==> src/rtl/counter_sched_pkg.sv <==
// counter_sched_pkg: state encoding, requester count, default width and owner one-hot helper for counter_scheduler
package counter_sched_pkg;
  typedef enum logic [1:0] {IDLE, RUN, DONE} state_e;
  localparam int NUM_REQ = 2;
  localparam int DEF_WIDTH = 8;
  function automatic logic [NUM_REQ-1:0] owner_oh(input logic idx);
    return idx ? 2'b10 : 2'b01;
  endfunction
endpackage

==> src/rtl/counter_scheduler_tick_gen.sv <==
// tick_gen: count-enable prescaler (clk, reset active-low async, clear, freeze -> one-cycle tick every PRESCALE unfrozen cycles)
module tick_gen #(
  parameter int PRESCALE = 4
) (
  input  logic clk,
  input  logic reset,
  input  logic clear,
  input  logic freeze,
  output logic tick
);
  localparam int CW = $clog2(PRESCALE);
  logic [CW-1:0] cnt_q, cnt_d;
  logic wrap;
  always_comb begin
    wrap  = cnt_q == CW'(PRESCALE - 1);
    cnt_d = clear ? '0 : freeze ? cnt_q : wrap ? '0 : cnt_q + CW'(1);
    tick  = wrap && !freeze && !clear;
  end
  always_ff @(posedge clk or negedge reset)
    if (!reset) cnt_q <= '0;
    else cnt_q <= cnt_d;
endmodule

==> src/rtl/counter_scheduler.sv <==
// counter_scheduler: round-robin timeshare of one up-counter (clk, reset active-low async, req, tc0, tc1, hold -> gnt, busy, count, done); COUNTER_PRESCALE_EN adds a tick_gen prescaler
module counter_scheduler
  import counter_sched_pkg::*;
#(
  parameter int WIDTH    = DEF_WIDTH,
  parameter int PRESCALE = 4
) (
  input  logic               clk,
  input  logic               reset,
  input  logic [NUM_REQ-1:0] req,
  input  logic [WIDTH-1:0]   tc0,
  input  logic [WIDTH-1:0]   tc1,
  input  logic               hold,
  output logic [NUM_REQ-1:0] gnt,
  output logic               busy,
  output logic [WIDTH-1:0]   count,
  output logic [NUM_REQ-1:0] done
);
  state_e           state_q, state_d;
  logic [WIDTH-1:0] count_q, count_d;
  logic [WIDTH-1:0] tc_q, tc_d;
  logic             owner_q, owner_d;
  logic             last_q, last_d;
  logic             winner;
  logic             tick;
  if (PRESCALE < 2) begin : g_bad_prescale
    $error("PRESCALE must be at least 2");
  end
`ifdef COUNTER_PRESCALE_EN
  tick_gen #(.PRESCALE(PRESCALE)) u_tick (
    .clk    (clk),
    .reset  (reset),
    .clear  (state_q == IDLE && |req),
    .freeze (hold),
    .tick   (tick)
  );
`else
  assign tick = 1'b1;
`endif
  assign winner = &req ? ~last_q : req[1];
  always_ff @(posedge clk or negedge reset)
    if (!reset) begin
      state_q <= IDLE;
      count_q <= '0;
      tc_q    <= '0;
      owner_q <= 1'b0;
      last_q  <= 1'b1;
    end else begin
      state_q <= state_d;
      count_q <= count_d;
      tc_q    <= tc_d;
      owner_q <= owner_d;
      last_q  <= last_d;
    end
  always_comb begin
    state_d = state_q;
    count_d = count_q;
    tc_d    = tc_q;
    owner_d = owner_q;
    last_d  = last_q;
    case (state_q)
      IDLE:
        if (|req) begin
          state_d = RUN;
          owner_d = winner;
          tc_d    = winner ? tc1 : tc0;
          count_d = '0;
        end
      RUN:
        if (!req[owner_q]) begin
          state_d = IDLE;
          count_d = '0;
        end else if (!hold && tick) begin
          if (count_q == tc_q) state_d = DONE;
          else count_d = count_q + WIDTH'(1);
        end
      DONE: begin
        state_d = IDLE;
        last_d  = owner_q;
      end
      default: state_d = IDLE;
    endcase
  end
  always_comb begin
    gnt   = state_q == RUN ? owner_oh(owner_q) : '0;
    done  = state_q == DONE ? owner_oh(owner_q) : '0;
    busy  = state_q != IDLE;
    count = count_q;
  end
endmodule

==> config.mk <==
export PLATFORM = ihp-sg13g2
export DESIGN_NAME = counter_scheduler
export DESIGN_NICKNAME = d
export VERILOG_FILES = /design/src/rtl/counter_sched_pkg.sv /design/src/rtl/counter_scheduler_tick_gen.sv /design/src/rtl/counter_scheduler.sv
export SDC_FILE = /design/constraint.sdc
export NUM_CORES = 1
export LEC_CHECK = 0
export BUFFER_PORTS_ARGS = -buffer_cell sg13g2_buf_4
export CAP_MARGIN = 15
export CORE_UTILIZATION = 48
export CTS_CLUSTER_DIAMETER = 40
export DETAILED_ROUTE_END_ITERATION = 8
export GPL_ROUTABILITY_DRIVEN = 0
export PLACE_DENSITY = 0.77
export SKIP_CTS_REPAIR_TIMING = 1
export SLEW_MARGIN = 25
export SYNTH_ARGS = -nofsm -noshare
export SYNTH_HDL_FRONTEND = slang
export SYNTH_SLANG_ARGS = --single-unit
==> constraint.sdc <==
create_clock -name clk -period 1.2 [get_ports clk]
set_clock_uncertainty 0.1 [all_clocks]
set_input_delay 0.12 -clock clk [delete_from_list [all_inputs] [get_ports clk]]
set_output_delay 0.12 -clock clk [all_outputs]
set_load 0.02 [all_outputs]
==> metrics.yaml, run 1 <==
status: "complete, no violations"
fmax_ghz: 0.8528
htreeDepth: 2
ys_top_cells_by_area: "dfrbpq_1 (46%), mux2_1 (14%), o21ai_1 (6.4%)"
vias_per_cell: 5.865
setup_viol: 0
finalHoldViolCount: 0
combPwrFrac: 0.338
cts_tree: "done"
synth_cell_types: 24
critical_path_required_ns: 1.18
p_sw_frac: 0.2465
instances_no_fill: 185
cts_buffers: 5
port_buffers: 33
wl_per_cell_microns: 22.94
grt.metal3_usage: 0.09188
drv_slew: 0
clk_pin_slew_ns: 0.06
fin_nets: 205
setup_tns_ns: 0
syn_nets: 145
syn_area_per_cell_sq_um: 17.24
start_util: 0.5021
p_sw_w: 0.0005578
cp-end-kind: "flop"
drcViolationCount: 0
overflow: 0
cts-root-buf: "buf_2"
n_tap_cell: 0
syn_inst: 124
core-area_sq_mm: 0.004257
vias: 1085
io_pins: 34
yosysSeqAreaShare: 0.4584
hold_slack_ns: 0.03586
cp_common_cell: "a21o_1"
antenna_cells: 0
ys_ff_latch: 20
drt_first_iter_violations: 103
worstSetupPathType: "flop to flop"
grt_use_metal2: 0.1512
grt_usage: 0.05877
grtUsagemetal4: 0
max_stage_delay_ns: 0.22
yosysWarnings: 1
cp_max_fo: 4
grt_max_degree: 9
synth_area_leader_cell: "dfrbpq_1"
worstHoldPathType: "primary input to flop"
grt_pass1_vias: 1100
ant_nets: 0
dieWidth_microns: 101.7
p_leak_nw: 106.5
wl_microns: 4243
cp_slowest_cell: "dfrbpq_2"
synth_ff_type: "dfrbpq_1"
intPower_w: 0.001705
synth.most_common_cell: "dfrbpq_1"
syn_to_final_growth_pct: 36.50
worstMarginPinSlew_ns: 0.2442
fp.dieH_microns: 101.7
rows: 17
peakVddDrop_uv: 19370
synth_commonest_cells: "dfrbpq_1 (20), mux2_1 (17), o21ai_1 (15)"
cts_max_path_buffers: 2
hpwl_microns: 3480
period_needed_ns: 1.173
power_density_mw_per_mm2: 775.7
antenna_found_initial: 0
p_clk_frac: 0.111
maxSlewHeadroom: 0.9026
cts_sinks: 20
yosysTopAreaCellShare: 0.4584
top_usage_layer: "Metal2"
layout-drive-gt1-share: 0.3351
grt_pass1_wl_microns: 6746
finalCritPeriodShare: 0.9772
cp-start-kind: "flop"
firstDrtPassIters: 4
dieArea_sq_mm: 0.01035
drv_fanout: 0
rsz0062_at_grt: "true"
worst-endpoint-arrival_ns: 1.16
netlist_area_sq_mm: 0.002137
cap_violations: 0
crit_chain: "xnor2_1, nand4_1, buf_1, buf_2, nor2_2, a21o_1, a21o_1"
clk-insertion-delay-late_ns: 0.19
seq_power_share: 0.551
place_inst: 174
==> power by group through the flow <==
stage	Combinational (W)	Clock, W	Sequential (W)
floorplan	0.000441	0	0.00125
global placement	0.000681	0	0.00125
detailed placement	0.000705	0	0.00126
CTS	0.000706	0.000261	0.00124
global route	0.000824	0.000288	0.00127
finish	0.000765	0.000251	0.00125
==> stage by stage <==
stage / utilization / instance area (sq um) / total power (W) / worst slack [ns]
after floorplan: - / 2139 / 0.001693 / 0.009520
after global placement: 0.6436 / 2740 / 0.001930 / 0.05850
after detailed placement: 0.6436 / 2740 / 0.001960 / 0.01733
after CTS: 0.6594 / 2807 / 0.002205 / -0.01479
after global routing: 0.6854 / 2918 / 0.002376 / -0.03838
final: 0.6854 / 2918 / 0.002263 / 0.02740
==> state kept, by name, indices dropped and copies added, names as in the netlist <==
name / cells
count: 8
tc_q: 8
state_q: 2
last_q: 1
owner_q: 1
==> logic make-up after synthesis <==
group / after synthesis / synth area share
flip-flops: 20 / 0.4584
multiplexers: 17 / 0.1443
buffers and inverters: 7 / 0.02462
AO/OA/AOI/OAI: 21 / 0.09253
AND/OR/NAND/NOR: 51 / 0.2258
XOR/XNOR: 8 / 0.05433
==> routing by layer <==
metal	routed length [microns]	share of wire
Metal5	0	0
Metal4	183	0.043
Metal3	1895	0.45
Metal2	2163	0.51
==> path summary, 6_finish.rpt <==
kind | from | endpoint | slack (ns) | cells after the start
max reg2reg | count[4] | count[0] | 0.03 | 7
min | req[1] | owner_q | 0.04 | 3
max in group asynchronous | reset | last_q | 0.30 | 3
min in group asynchronous | reset | count[1] | 0.39 | 2
max | count[4] | count[0] | 0.03 | 7
min reg2reg | tc_q[3] | tc_q[3] | 0.23 | 1
==> critical path, delay by kind of cell, from the launching register on <==
| kind | cells | cell delay (ns) |
|---|---|---|
| buf+inv | 2 | 0.18 |
| compound gates | 2 | 0.23 |
| flops | 1 | 0.22 |
| xor+xnor | 1 | 0.09 |
| simple gates | 2 | 0.25 |
==> placed cells by master, fill, tap and decap left out, drive strengths merged <==
cell	n
nor3	3
nand3	6
nand2	8
inv	3
mux2	17
nor2b	5
or2	2
xnor2	8
dlygate4sd3	1
nand4	5
nand2b	3
or3	1
dfrbpq	20
a21oi	4
a21o	2
o21ai	15
or4	4
buf	64
and2	7
nor2	7
==> final cells by class <==
type / instances / area [sq um]
Clock buffer: 8 / 67.13
Fill cell: 208 / 1339
Inverter: 3 / 16.33
Multi-Input combinational cell: 97 / 1112
Sequential cell: 20 / 992.5
Timing Repair Buffer: 57 / 729.4
Note: power is estimated with default switching activity, not from simulation.
==> run 2, diff against run 1 <==
--- a/config.mk
+++ b/config.mk
@@ -7,11 +7,13 @@
 export LEC_CHECK = 0
 export BUFFER_PORTS_ARGS = -buffer_cell sg13g2_buf_4
 export CAP_MARGIN = 15
+export CORE_MARGIN = 20
 export CORE_UTILIZATION = 48
 export CTS_CLUSTER_DIAMETER = 40
 export DETAILED_ROUTE_END_ITERATION = 8
 export GPL_ROUTABILITY_DRIVEN = 0
 export PLACE_DENSITY = 0.77
+export RECOVER_POWER = 100
 export SKIP_CTS_REPAIR_TIMING = 1
 export SLEW_MARGIN = 25
 export SYNTH_ARGS = -nofsm -noshare
==> metrics.yaml, run 2 (synthesis results as in run 1) <==
rsz0062_at_grt: "true"
p_clk_frac: 0.114
fin_area_sq_mm: 0.002832
port_buffers: 33
drt_first_iter_violations: 57
drcViolationCount: 0
p_leak_nw: 93.53
critical_path_required_ns: 1.18
fp.dieH_microns: 106.7
cts_sinks: 20
place_inst: 174
seq_power_share: 0.558
syn_to_final_growth_pct: 32.51
htreeDepth: 2
p_sw_frac: 0.2522
drv_slew: 0
clk-insertion-delay-late_ns: 0.19
power_density_mw_per_mm2: 794.0
grt_pass1_vias: 1124
overflow: 0
worst-endpoint-arrival_ns: 1.20
worstMarginPinSlew_ns: 0.2490
grt_max_degree: 9
drv_fanout: 0
fmax_ghz: 0.8157
clk_pin_slew_ns: 0.06
cp_max_fo: 4
r2r_slack_ns: -0.03
p_sw_w: 0.0005670
instances_no_fill: 183
antenna_found_initial: 0
status: "complete, but fails checks"
rows: 16
worstSetupPathType: "flop to flop"
finalCritPeriodShare: 1.022
final_common_cell: "buf_4"
violations: "negative setup slack"
worstHoldPathType: "primary input to flop"
dieWidth_microns: 106.7
maxSlewHeadroom: 0.9007
vias: 1108
start_util: 0.5335
vias_per_cell: 6.055
cp-end-kind: "flop"
cts_tree: "done"
hpwl_microns: 3670
grt_pass1_wl_microns: 7092
layout_setup_ws_ns: -0.02601
cts-root-buf: "buf_2"
cts_max_path_buffers: 2
cp-start-kind: "flop"
core-area_sq_mm: 0.004006
cap_violations: 0
n_tap_cell: 0
ant_nets: 0
intPower_w: 0.001682
combPwrFrac: 0.328
wl_per_cell_microns: 25.32
dieArea_sq_mm: 0.01139
layout-drive-gt1-share: 0.3497
final_cell_mix: "buf_4 (29), buf_1 (19), mux2_1 (17)"
cts_buffers: 5
period_needed_ns: 1.226
peakVddDrop_uv: 10320
firstDrtPassIters: 4
setup_viol: 2
antenna_cells: 0
io_pins: 34
grt_usage: 0.05859
wl_microns: 4633
n_fill_cell: 192
setup_tns_ns: -0.03980
placed_area_sq_mm: 0.002742
finalHoldViolCount: 0
fin_nets: 203
-- run 2: cell types whose count changed in the layout (fill, tap and decap cells not counted), sizes merged --
cell / before / now
buf: 64 / 63
dlygate4sd3: 1 / 0
-- run 2: metal layers --
metal	vias to the layer above	global-route usage	wire length, microns
Metal1	569	-	-
Metal4	0	0.001306	220
Metal5	-	0	0
Metal2	501	0.1471	2326
Metal3	38	0.09276	2086
-- run 2: worst paths after layout --
kind / from / to / depth (start not counted)
worst max-delay path: count[4] / count[4] / 7
worst min-delay path: req[1] / owner_q / 3
worst max register to register: count[4] / count[4] / 7
worst min register to register: last_q / last_q / 2
max in group asynchronous: reset / last_q / 2
min in group asynchronous: reset / count[7] / 1
-- run 2: stage by stage --
step	total power, W	worst slack [ns]	hold WS (ns)	utilization
2_1_floorplan	0.001693	0.009520	0.1170	-
3_3_place_gp	0.001937	0.006093	0.1943	0.6843
3_5_place_dp	0.001962	-0.009596	0.2051	0.6843
4_1_cts	0.002210	-0.05050	0.02340	0.7011
5_1_grt	0.002354	-0.09570	0.02670	0.7070
6_report	0.002249	-0.02601	0.03988	0.7070
-- run 2: power groups by stage --
stage	sequential (W)	clock [W]	combinational (W)
final	0.00126	0.000256	0.000737
after global routing	0.00127	0.000289	0.000797
after CTS	0.00124	0.000264	0.000709
after detailed placement	0.00126	0	0.000705
after global placement	0.00125	0	0.000689
after floorplan	0.00125	0	0.000441
-- run 2: layout make-up --
type / count / area [sq um] / share of cell area
Inverter: 3 / 16.33 / 0.005766
Timing Repair Buffer: 55 / 627.8 / 0.2217
Sequential cell: 20 / 999.7 / 0.3530
Multi-Input combinational cell: 97 / 1121 / 0.3959
Clock buffer: 8 / 67.13 / 0.02370
-- run 2: worst max-delay path, cell delays in order (launching register included) --
cell	delay (ns)
dfrbpq_2	0.21
xnor2_1	0.09
nand4_1	0.16
o21ai_1	0.21
buf_2	0.15
buf_1	0.08
o21ai_1	0.06
nand3_1	0.05
==> run 3, diff against run 2 <==
--- a/config.mk
+++ b/config.mk
@@ -7,7 +7,6 @@
 export LEC_CHECK = 0
 export BUFFER_PORTS_ARGS = -buffer_cell sg13g2_buf_4
 export CAP_MARGIN = 15
-export CORE_MARGIN = 20
 export CORE_UTILIZATION = 48
 export CTS_CLUSTER_DIAMETER = 40
 export DETAILED_ROUTE_END_ITERATION = 8
==> metrics.yaml, run 3 (synthesis results as in run 1) <==
final_core_util: 0.6837
hold_path.startpoint: "req[1]"
cp-end-kind: "flop"
peakVddDrop_uv: 19360
cts-root-buf: "buf_2"
grt.metal3_usage: 0.09188
rsz0062_at_grt: "true"
worstSetupPathType: "flop to flop"
period_needed_ns: 1.165
htreeDepth: 2
cts_buffers: 5
vias_per_cell: 5.876
syn_to_final_growth_pct: 36.16
start_util: 0.5021
hold-path-endpoint: "owner_q"
drcViolationCount: 0
finalHoldViolCount: 0
dieArea_sq_mm: 0.01035
rows: 17
fmax_ghz: 0.8583
worst-endpoint-arrival_ns: 1.14
cap_violations: 0
ant_nets: 0
r2r_slack_ns: 0.03
grt_pass1_wl_microns: 6746
firstDrtPassIters: 4
dieWidth_microns: 101.7
overflow: 0
cts_sinks: 20
metal3_length_microns: 1889
worstHoldPathType: "primary input to flop"
clk_pin_slew_ns: 0.06
critical_path_required_ns: 1.18
final_common_cell: "buf_4"
io_pins: 34
finalCritPeriodShare: 0.9709
setup_viol: 0
vias: 1087
antenna_cells: 0
drv_slew: 0
reg2reg_depth: 7
r2r_end: "count[6]"
grtUsagemetal4: 0
r2r-start: "count[4]"
top_usage_layer: "Metal2"
maxSlewHeadroom: 0.9027
grt_usage: 0.05877
fp.dieH_microns: 101.7
grt_max_degree: 9
n_fill_cell: 209
cp_max_fo: 4
cts_tree: "done"
fin_nets: 205
wl_metal4_microns: 246
ff_latch_area_sq_um: 992.5
cp-start-kind: "flop"
grt_pass1_vias: 1100
multi_input_area_sq_mm: 0.001112
core-area_sq_mm: 0.004257
layout-drive-gt1-share: 0.3297
status: "complete, no violations"
worstMarginPinSlew_ns: 0.2439
cts_max_path_buffers: 2
drv_fanout: 0
antenna_found_initial: 0
hpwl_microns: 3480
metal2_length_microns: 2096
hold_slack_ns: 0.03528
whs_path_depth: 3
n_tap_cell: 0
final_cell_mix: "buf_4 (33), mux2_1 (17), buf_1 (17)"
grt_use_metal2: 0.1512
drt_first_iter_violations: 103
power_density_mw_per_mm2: 776.5
p_leak_nw: 106.6
clk-insertion-delay-late_ns: 0.20
port_buffers: 33
wl_microns: 4232
wl_per_cell_microns: 22.88
run 3: power breakdown:
| part | internal (W) | switching (W) | total, W |
|---|---|---|---|
| logic | 0.000430 | 0.000331 | 0.000761 |
| registers | 0.00116 | 0.0000841 | 0.00125 |
| clock network | 0.000111 | 0.000141 | 0.000251 |
| total | 0.00170 | 0.000555 | 0.00226 |
run 3: worst max-delay path, stage by stage, from the launching register on:
cell and delay [ns]:
dfrbpq_2 0.22, xnor2_1 0.09, nand4_1 0.16, buf_1 0.10, buf_2 0.08, or2_2 0.15, a21oi_1 0.08, o21ai_1 0.07
run 3: routing by layer:
metal,vias up,share of wire
Metal1,572,-
Metal2,465,0.50
Metal3,50,0.45
Metal4,0,0.058
Metal5,-,0
run 3: how the worst max path moves through the flow:
stage,startpoint,to,slack [ns],cells after the start
floorplan,count[3],count[5],0.01,6
detailed placement,state_q[0],count[7],0.02,6
finish,count[4],count[6],0.03,7
global route,count[4],count[0],-0.04,7
CTS,state_q[0],count[7],-0.01,6
global placement,count[3],count[0],0.06,6
run 3: final cells by class:
type,count,share of cell area
Multi-Input combinational cell,97,0.3822
Inverter,3,0.005611
Clock buffer,8,0.02307
Timing Repair Buffer,57,0.2481
Sequential cell,20,0.3410
run 3: metrics by stage:
step / area, sq um / std cells / TNS (ns) / worst slack (ns) / total power, W
after floorplan: 2139 / 124 / 0 / 0.009520 / 0.001693
after detailed placement: 2740 / 174 / 0 / 0.01733 / 0.001960
after global routing: 2910 / 185 / -0.1287 / -0.03838 / 0.002375
after global placement: 2740 / 174 / 0 / 0.05850 / 0.001930
final: 2910 / 185 / 0 / 0.03489 / 0.002260
after CTS: 2807 / 182 / -0.01479 / -0.01479 / 0.002205
